## src/rtl/wb_port_arbiter_pkg.sv

```systemverilog
// Shared types and constants for the writeback port arbiter.
//   reg_addr_t : architectural register index (register 0 is never written)
//   uint32_t   : 32-bit data word
//   wb_req_t   : one writeback result (byte enables, destination, data)
//   WB_REQ_NUM : number of writeback requesters in the core (ALU1, ALU2, LSU, MDU)
package wb_port_arbiter_pkg;

    localparam int REG_ADDR_W = 5;
    localparam int WB_REQ_NUM = 4;

    typedef logic [REG_ADDR_W-1:0] reg_addr_t;
    typedef logic [31:0]           uint32_t;

    typedef struct packed {
        logic [3:0] we;
        reg_addr_t  waddr;
        uint32_t    wdata;
    } wb_req_t;

    // A result with no byte enables or aimed at register 0 writes nothing,
    // so it can be retired without consuming a write port.
    function automatic logic is_null_req(input logic [3:0] we, input reg_addr_t waddr);
        return (we == 4'b0000) || (waddr == '0);
    endfunction

endpackage

```

## src/rtl/wb_port_arbiter_rr_pick2.sv

```systemverilog
// Rotating two-winner picker.
//   cand      : candidate mask (real requests)
//   rr_ptr    : index where the scan starts
//   same_addr : same_addr[i][j] = 1 when requesters i and j target the same register
//   grant1/2  : one-hot winners, grant1 is the first candidate found from rr_ptr
//   valid1/2  : winner present
//   idx1/2    : binary index of each winner
module wb_port_arbiter_rr_pick2 #(
    parameter int N     = 4,
    parameter int PTR_W = 2
) (
    input  logic [N-1:0]          cand,
    input  logic [PTR_W-1:0]      rr_ptr,
    input  logic [N-1:0][N-1:0]   same_addr,
    output logic [N-1:0]          grant1,
    output logic [N-1:0]          grant2,
    output logic                  valid1,
    output logic                  valid2,
    output logic [PTR_W-1:0]      idx1,
    output logic [PTR_W-1:0]      idx2
);

    always_comb begin
        int idx;
        idx    = 0;
        grant1 = '0;
        grant2 = '0;
        valid1 = 1'b0;
        valid2 = 1'b0;
        idx1   = '0;
        idx2   = '0;
        for (int k = 0; k < N; k++) begin
            idx = int'(rr_ptr) + k;
            if (idx >= N) idx = idx - N;
            if (cand[idx]) begin
                if (!valid1) begin
                    valid1      = 1'b1;
                    idx1        = PTR_W'(idx);
                    grant1[idx] = 1'b1;
                end else if (!valid2 && !same_addr[idx1][idx]) begin
                    // A second write to slot1's register waits, even when the
                    // byte enables would not overlap.
                    valid2      = 1'b1;
                    idx2        = PTR_W'(idx);
                    grant2[idx] = 1'b1;
                end
            end
        end
    end

endmodule

```

## src/rtl/wb_port_arbiter.sv

```systemverilog
// Writeback port arbiter: shares the two register-file write ports between
// N_REQ valid/ready requesters, granting up to two results per cycle by
// rotating round-robin and registering them onto the write ports.
//   clk, rst                : clock, asynchronous active-high reset
//   req_valid/we/waddr/wdata: per-requester results
//   req_ready               : result accepted this cycle
//   inst1_*, inst2_*        : registered write ports (inst1 used first)
//   stall_cnt               : cycles in which a real request was left waiting
//
// Handshake: a result transfers in any cycle where req_valid[i] && req_ready[i].
// req_ready is a function of req_valid/we/waddr and rr_ptr only; a requester
// keeps all fields stable while valid && !ready.
module wb_port_arbiter
    import wb_port_arbiter_pkg::*;
#(
    parameter int N_REQ = WB_REQ_NUM,
    parameter int CNT_W = 32
) (
    input  logic                        clk,
    input  logic                        rst,
    input  logic [N_REQ-1:0]            req_valid,
    input  logic [N_REQ-1:0][3:0]       req_we,
    input  reg_addr_t [N_REQ-1:0]       req_waddr,
    input  logic [N_REQ-1:0][31:0]      req_wdata,
    output logic [N_REQ-1:0]            req_ready,
    output logic [3:0]                  inst1_we,
    output reg_addr_t                   inst1_waddr,
    output logic [31:0]                 inst1_wdata,
    output logic [3:0]                  inst2_we,
    output reg_addr_t                   inst2_waddr,
    output logic [31:0]                 inst2_wdata,
    output logic [CNT_W-1:0]            stall_cnt
);

    localparam int PTR_W = (N_REQ > 1) ? $clog2(N_REQ) : 1;

    logic [PTR_W-1:0]             rr_ptr;
    logic [N_REQ-1:0]             null_req;
    logic [N_REQ-1:0]             real_req;
    logic [N_REQ-1:0][N_REQ-1:0]  same_addr;
    logic [N_REQ-1:0]             grant1, grant2;
    logic                         valid1, valid2;
    logic [PTR_W-1:0]             idx1, idx2;
    wb_req_t                      slot1, slot2;
    logic                         stall;

    always_comb begin
        null_req  = '0;
        real_req  = '0;
        same_addr = '0;
        for (int i = 0; i < N_REQ; i++) begin
            null_req[i] = req_valid[i] && is_null_req(req_we[i], req_waddr[i]);
            real_req[i] = req_valid[i] && !is_null_req(req_we[i], req_waddr[i]);
            for (int j = 0; j < N_REQ; j++) begin
                same_addr[i][j] = (req_waddr[i] == req_waddr[j]);
            end
        end
    end

    wb_port_arbiter_rr_pick2 #(
        .N     (N_REQ),
        .PTR_W (PTR_W)
    ) u_pick (
        .cand      (real_req),
        .rr_ptr    (rr_ptr),
        .same_addr (same_addr),
        .grant1    (grant1),
        .grant2    (grant2),
        .valid1    (valid1),
        .valid2    (valid2),
        .idx1      (idx1),
        .idx2      (idx2)
    );

    // Null requests retire immediately; they never reach a write port.
    assign req_ready = grant1 | grant2 | null_req;
    assign stall     = |(real_req & ~(grant1 | grant2));

    always_comb begin
        slot1 = '{we: req_we[idx1], waddr: req_waddr[idx1], wdata: req_wdata[idx1]};
        slot2 = '{we: req_we[idx2], waddr: req_waddr[idx2], wdata: req_wdata[idx2]};
    end

    always_ff @(posedge clk or posedge rst) begin
        if (rst) begin
            inst1_we    <= 4'b0000;
            inst1_waddr <= '0;
            inst1_wdata <= '0;
            inst2_we    <= 4'b0000;
            inst2_waddr <= '0;
            inst2_wdata <= '0;
            rr_ptr      <= '0;
            stall_cnt   <= '0;
        end else begin
            // Empty slots only drop the byte enables; address/data hold.
            inst1_we <= valid1 ? slot1.we : 4'b0000;
            inst2_we <= valid2 ? slot2.we : 4'b0000;
            if (valid1) begin
                inst1_waddr <= slot1.waddr;
                inst1_wdata <= slot1.wdata;
            end
            if (valid2) begin
                inst2_waddr <= slot2.waddr;
                inst2_wdata <= slot2.wdata;
            end
            // Resume the scan just past the last winner.
            if (valid2) begin
                rr_ptr <= (idx2 == PTR_W'(N_REQ - 1)) ? '0 : idx2 + 1'b1;
            end else if (valid1) begin
                rr_ptr <= (idx1 == PTR_W'(N_REQ - 1)) ? '0 : idx1 + 1'b1;
            end
            if (stall) stall_cnt <= stall_cnt + 1'b1;
        end
    end

endmodule

```

## config.mk

```make
export PLATFORM = asap7
export DESIGN_NAME = wb_port_arbiter
export DESIGN_NICKNAME = d
export VERILOG_FILES = /design/src/rtl/wb_port_arbiter_pkg.sv /design/src/rtl/wb_port_arbiter_rr_pick2.sv /design/src/rtl/wb_port_arbiter.sv
export SDC_FILE = /design/constraint.sdc
export NUM_CORES = 1
export LEC_CHECK = 0
export CAP_MARGIN = 0
export CORE_MARGIN = 2
export CORE_UTILIZATION = 35
export CORNER = WC
export CTS_CLUSTER_DIAMETER = 10
export DETAILED_ROUTE_END_ITERATION = 10
export DONT_BUFFER_PORTS = 1
export GPL_TIMING_DRIVEN = 0
export PLACE_DENSITY = 0.51
export SLEW_MARGIN = 15
export SYNTH_ARGS = -nofsm -noshare
export SYNTH_HDL_FRONTEND = slang
export SYNTH_SLANG_ARGS = --single-unit
export TNS_END_PERCENT = 50
```

## constraint.sdc

```tcl
# times in ps, capacitances in fF
create_clock -name clk -period 1040 [get_ports clk]
set_input_delay 104 -clock clk [delete_from_list [all_inputs] [get_ports clk]]
set_output_delay 104 -clock clk [all_outputs]
set_load 1 [all_outputs]
```

==> impl_results.md, run 1 <==
- CTS tree: built
- Sequential area share after synthesis: 0.300
- Io pins: 288
- Hold Crit Class: in2reg
- Reg2reg setup slack: 82 ps
- Total of max-cap violations: 0
- Area Overhead vs Synth: 11.4%
- Global-route wire length before repair: 7.34 mm
- Critical path origin: rr_ptr[1]$_DFFE_PP0P_
- Post-DP Area: 157 sq um
- Crit Path Class: reg2reg
- Most frequent cells in the layout: 163 x AO21x1, 153 x AND2x2, 137 x INVx1
- CP Capture Type: flip-flop
- Share of layout cells above drive strength 1: 0.381
- Critical hold path startpoint: req_we[3]
- Synthesized area per cell: 0.122 sq um
- #FFs+latches synth: 116
- Filler cells: 2204
- Die H: 24.5 um
- Data required, critical path: 1141 ps
- CP peak stage delay: 112 ps
- DRT antenna net count: 0
- Detailed-router iteration count before antenna repair: 4
- Startpoint types: flip-flop
- H-tree Lvls: 4
- Synth warn: 1
- N_diodes: 0
- Crit Path Max Fanout: 10
- CP max-delay cell: DFFASRHQNx1
- Detailed Route Iter0 Violations: 312
- Via count: 12300
- Post-detail-place hpwl: 4.20 mm
- Worst r2r src: rr_ptr[1]$_DFFE_PP0P_
- Asr flop ratio synth: 1.00
- Cell Rows: 75
- Clock Path Buffers: 2
- Largest net degree at the start of global routing: 31
- Most common cell after layout, fill and taps aside: AO21x1
- Initial core utilization: 0.355
- Layout Utilization: 0.396
- Hold Path Sink: inst2_we[3]$_DFF_PP0_
- Vias in the first global route: 10800
- Final Hold Viols: 0
- Worst Hold Path Cells: 3
- Port bufs: 0
- Mean routed wirelength per cell: 3.53 um
- Gate Count Post-Synth: 1199
- CTS sink cnt: 116
- Fin nets: 1520
- Final min period: 958 ps
- Highest Clock Rate: 1040 MHz
- Slew Limit Fails: 0
- Drc violations: 0
- GRT Total Usage: 0.105
- Slew margin rel.: 0.542
- Synth Flop Type: DFFASRHQNx1
- Setup violators final: 0
- Routed wire length: 5.34 mm
- Final instance area: 163 sq um
- Setup TNS: 0 ps
- Unrepaired setup endpoints after global routing: no
- Unique masters post-synth: 42
- Global route overflow: 0
- Period utilization: 0.922
- Worst-Skew Late Latency: 133 ps
- Setup Skew: 8.16 ps
- Num CTS Buffers: 17
- Routability congestion estimate: 0.591
- CTS clk-pin slew, worst paths: 23 ps
- R2R Path End: inst2_we[2]$_DFF_PP0_
- Most used cell, CP: BUFx2
- Slew @ Worst Pin: 146 ps
- Core Area: 412 sq um
- Reg2Reg Depth: 15
- Crit path cell chain: INVx1, AND4x1, BUFx2, OAI21x1, AO32x1, OA21x2, OR5x1, OR4x1, BUFx2, BUFx2, AND2x2, OA211x2, BUFx2, AOI211x1, BUFx2
- Status: finished, final reports clean
- Die area: 598 sq um
- Worst EP arrival: 1059 ps
- Post-Syn Area: 146 sq um
- Root buf cell: BUFx4
- Chip width: 24.5 um
- Via density: 8.15
==> layout make-up <==
| class | count | area, sq um | area share |
|---|---|---|---|
| Tap cell | 150 | 4.37 | 0.0268 |
| Clock buffer | 25 | 4.62 | 0.0283 |
| Tie cell | 116 | 5.07 | 0.0311 |
| Buffer | 101 | 8.03 | 0.0492 |
| Inverter | 138 | 6.08 | 0.0373 |
| Multi-Input combinational cell | 843 | 88.4 | 0.541 |
| Clock inverter | 6 | 0.496 | 0.00304 |
| Sequential cell | 116 | 44.0 | 0.269 |
| Timing Repair Buffer | 17 | 2.17 | 0.0133 |
==> logic make-up (layout without fill, tap and decap cells) <==
| logic type | count (synthesis) | in the layout | share of synthesized area |
|---|---|---|---|
| AND/OR/NAND/NOR | 412 | 412 | 0.257 |
| AO/OA/AOI/OAI | 367 | 367 | 0.274 |
| buffers and inverters | 239 | 287 | 0.0961 |
| flip-flops | 116 | 116 | 0.300 |
| XOR/XNOR | 64 | 64 | 0.0725 |
| other | 1 | 116 | 0.000299 |
==> cell usage after synthesis (5+ instances only) <==
library cell	n	area share
AND2x2	153	0.091
AND3x1	84	0.050
AND4x1	7	0.0049
AND5x1	6	0.0048
AO21x1	163	0.097
AOI211x1	8	0.0096
AOI21x1	8	0.0064
BUFx2	87	0.043
BUFx3	5	0.0030
BUFx6f	7	0.0070
DFFASRHQNx1	116	0.30
INVx1	138	0.041
NAND2x1	32	0.019
NOR2x1	14	0.0084
OA211x2	58	0.046
OA21x2	59	0.041
OA22x2	33	0.033
OA33x2	5	0.0050
OAI21x1	14	0.011
OR2x2	6	0.0036
OR3x1	62	0.037
OR4x1	23	0.016
OR5x1	14	0.011
XNOR2x1	24	0.029
XNOR2x2	25	0.027
XOR2x2	15	0.016
==> how the worst max path moves through the flow <==
stage	slack, ps	end	depth (start not counted)
after floorplan	147	stall_cnt[16]$_DFFE_PP0P_	15
after global placement	59	stall_cnt[31]$_DFFE_PP0P_	15
after detailed placement	58	stall_cnt[31]$_DFFE_PP0P_	15
after CTS	117	stall_cnt[31]$_DFFE_PP0P_	14
after global routing	53	inst2_we[1]$_DFF_PP0_	15
final	82	inst2_we[2]$_DFF_PP0_	15
==> critical path, delay by kind of cell (launching register included) <==
kind	cells	cell delay (ps)
simple gates	4	291
buf+inv	6	287
compound gates	5	226
flops	1	112
==> what timing repair did <==
action,4_1_cts,5_1_grt
hold buffers,3,10
gates resized for setup,0,0
setup buffers,0,0
hold endpoints to repair,20,6
==> routing by layer <==
metal | wire [um] | GRT usage | vias to the layer above
M2 | 1860 | 0.213 | 6766
M3 | 2220 | 0.185 | 1010
M6 | 1 | 0.000205 | 2
M5 | 401 | 0.0448 | 4
M7 | 7 | 0.00132 | -
M4 | 849 | 0.0765 | 236
M1 | - | - | 4303
==> through the flow <==
stage          hold WS [ps]  setup slack, ps  std cells
4_1_cts                1.05              117       1502
3_5_place_dp           99.8             57.5       1468
6_report               9.59             81.6       1512
3_3_place_gp           98.4             58.9       1464
2_1_floorplan          90.3              147       1314
5_1_grt               0.213             52.8       1512
==> flip-flops by register name, summed over array words and instances, names as in the netlist <==
name and cells:
inst1_we 4, inst2_waddr 5, inst2_wdata 32, rr_ptr 2, inst2_we 4, inst1_waddr 5
stall_cnt 32, inst1_wdata 32
Power of run 1 is not shown: default switching activity piles up to over one toggle a cycle in this logic, so the estimate is an artifact.
==> run 2: changes to the inputs <==
CELL_PAD_IN_SITES_DETAIL_PLACEMENT = 2   (was not set)
CELL_PAD_IN_SITES_GLOBAL_PLACEMENT = 2   (was not set)
PLACE_DENSITY = 0.74   (was 0.51)
==> run 2 against run 1 <==
- sequential share of layout area rose by 0.11 points
- utilization fell by 0.16 points
- worst setup slack improved by 14 ps
- via count fell by 0.15%
- worst hold slack improved by 1.6 ps
- final area fell by 0.39%
- flip-flop and latch count did not move
- critical path depth fell by 1
- first-iteration DRC count rose by 1.3%
- clock skew rose by 0.76 ps
- global-route usage rose by 0.67 points
- critical endpoint is now inst2_we[1]$_DFF_PP0_
==> impl_results.md, run 2 (synthesized netlist as in run 1, its figures left out) <==
- Status: finished, final reports clean (unchanged)
- Post-DP Area: 157 sq um (about the same)
- Initial core utilization: 0.355 (unchanged)
- Area Overhead vs Synth: 11.0% (was 11.4%)
- Slew Limit Fails: 0 (unchanged)
- Final Hold Viols: 0 (unchanged)
- Mean routed wirelength per cell: 3.76 um (was 3.53 um)
- GRT Total Usage: 0.111 (was 0.105)
- Crit Path Max Fanout: 10 (unchanged)
- Drc violations: 0 (unchanged)
- Setup violators final: 0 (unchanged)
- Startpoint types: flip-flop (unchanged)
- Most common cell after layout, fill and taps aside: AO21x1 (unchanged)
- Routability congestion estimate: 0.579 (was 0.591)
- Slew margin rel.: 0.439 (was 0.542)
- CTS clk-pin slew, worst paths: 23 ps (about the same)
- Period utilization: 0.908 (was 0.922)
- Fin nets: 1516 (was 1520)
- Num CTS Buffers: 17 (unchanged)
- N_diodes: 0 (unchanged)
- Setup Skew: 8.92 ps (was 8.16 ps)
- Core Area: 412 sq um (unchanged)
- Chip width: 24.5 um (unchanged)
- Worst EP arrival: 1045 ps (was 1059 ps)
- Cell Rows: 75 (unchanged)
- Port bufs: 0 (unchanged)
- CP peak stage delay: 113 ps (was 112 ps)
- Global route overflow: 0 (unchanged)
- DRT antenna net count: 0 (unchanged)
- Crit path cell chain: INVx1, AND4x1, BUFx2, OAI21x1, AO32x1, OA21x2, OR5x1, OR4x1, BUFx2, BUFx2, AND2x2, OA211x2, AOI211x1, BUFx2 (was INVx1, AND4x1, BUFx2, OAI21x1, AO32x1, OA21x2, OR5x1, OR4x1, BUFx2, BUFx2, AND2x2, OA211x2, BUFx2, AOI211x1, BUFx2)
- CTS sink cnt: 116 (unchanged)
- Detailed Route Iter0 Violations: 316 (was 312)
- Hold Crit Class: in2async (was in2reg)
- Top flop regs: inst1_wdata x32, inst2_wdata x32, stall_cnt x32 (unchanged)
- Buf/Inv on CP: 5 (was 6)
- Crit Path Class: reg2reg (unchanged)
- Root buf cell: BUFx4 (unchanged)
- CP Capture Type: flip-flop (unchanged)
- Unrepaired setup endpoints after global routing: no (unchanged)
- Clock Path Buffers: 2 (unchanged)
- Largest net degree at the start of global routing: 34 (was 31)
- Via count: 12300 (about the same)
- Worst-Skew Late Latency: 132 ps (was 133 ps)
- Die area: 598 sq um (unchanged)
- Slew @ Worst Pin: 180 ps (was 146 ps)
- Post-CTS setup buffer count: 0 (unchanged)
- Most frequent cells in the layout: 163 x AO21x1, 153 x AND2x2, 137 x INVx1 (unchanged)
- Detailed-router iteration count before antenna repair: 4 (unchanged)
- Post-CTS sizing: 0 (unchanged)
- CP max-delay cell: DFFASRHQNx1 (unchanged)
- Routed wire length: 5.67 mm (was 5.34 mm)
- Share of layout cells above drive strength 1: 0.379 (was 0.381)
- Post-detail-place hpwl: 4.45 mm (was 4.20 mm)
- H-tree Lvls: 4 (unchanged)
- Most used cell, CP: BUFx2 (unchanged)
- Highest Clock Rate: 1060 MHz (was 1040 MHz)
- Die H: 24.5 um (unchanged)
- Cell family with most CP delay: simple AND/OR/NAND/NOR gates (unchanged)
- Global-route wire length before repair: 7.83 mm (was 7.34 mm)
- CTS tree: built (unchanged)
- Vias in the first global route: 11500 (was 10800)
- Total of max-cap violations: 0 (unchanged)
- Final min period: 944 ps (was 958 ps)
- Layout Utilization: 0.394 (was 0.396)
- Via density: 8.16 (was 8.15)
- Final instance area: 163 sq um (about the same)
- Io pins: 288 (unchanged)
- Data required, critical path: 1140 ps (was 1141 ps)
- Filler cells: 2591 (was 2204)
- Setup TNS: 0 ps (unchanged)
run 2: cell count changes in the layout (fill, tap and decap cells not counted):
cell,delta
BUFx8,-3
BUFx2,-3
INVx4,-2
BUFx12f,-1
INVx6,+2
INVx5,+3
run 2: cell type report:
cell class              count  area (sq um)  share of cell area
repair buffers             13          1.69              0.0104
multi-input cells         843          88.4               0.544
well taps                 150          4.37              0.0269
clock buffers              22          4.10              0.0252
tie cells                 116          5.07              0.0312
clock inverters             9         0.860             0.00529
inverters                 138          6.08              0.0374
plain buffers             101          8.03              0.0494
flip-flops and latches    116          44.0               0.271
run 2: worst paths after layout:
path,startpoint,end,slack [ps],cells past startpoint
worst max-delay path,rr_ptr[1]$_DFFE_PP0P_,inst2_we[1]$_DFF_PP0_,96,14
worst min-delay path,rst,inst1_wdata[6]$_DFFE_PP0P_,11,3
worst max register to register,rr_ptr[1]$_DFFE_PP0P_,inst2_we[1]$_DFF_PP0_,96,14
worst min register to register,stall_cnt[5]$_DFFE_PP0P_,stall_cnt[5]$_DFFE_PP0P_,97,1
max in group asynchronous,rst,rr_ptr[0]$_DFFE_PP0P_,927,4
min in group clk,req_we[12],inst2_we[0]$_DFF_PP0_,13,3
run 2: timing repair:
item | 4_1_cts | 5_1_grt
setup endpoints to repair | 0 | 0
hold buffers | 4 | 6
hold endpoints to repair | 28 | 3
run 2: per-layer routing:
layer,wire (um),vias up,share of wire,track usage
M1,-,4290,-,-
M2,1990,6941,0.35,0.225
M3,2460,849,0.43,0.204
M4,815,222,0.14,0.0753
M5,406,0,0.072,0.0472
M6,0,0,0,0
M7,0,-,0,0
run 2: stage by stage:
step,setup WS [ps],instances,hold slack (ps)
floorplan,147,1314,90.3
global placement,55.2,1464,97.3
detailed placement,51.7,1467,98.0
CTS,114,1502,0.0621
global route,69.0,1508,0.718
finish,95.8,1508,11.2
run 2: worst reg2reg max path, delay by kind of cell (launching register included):
family	cells	stage delay, ps
DFF	1	113
buffers and inverters	5	259
and+or+nand+nor	4	299
AOI/OAI and AO/OA	5	241
Power of run 2 is left out for the same reason.
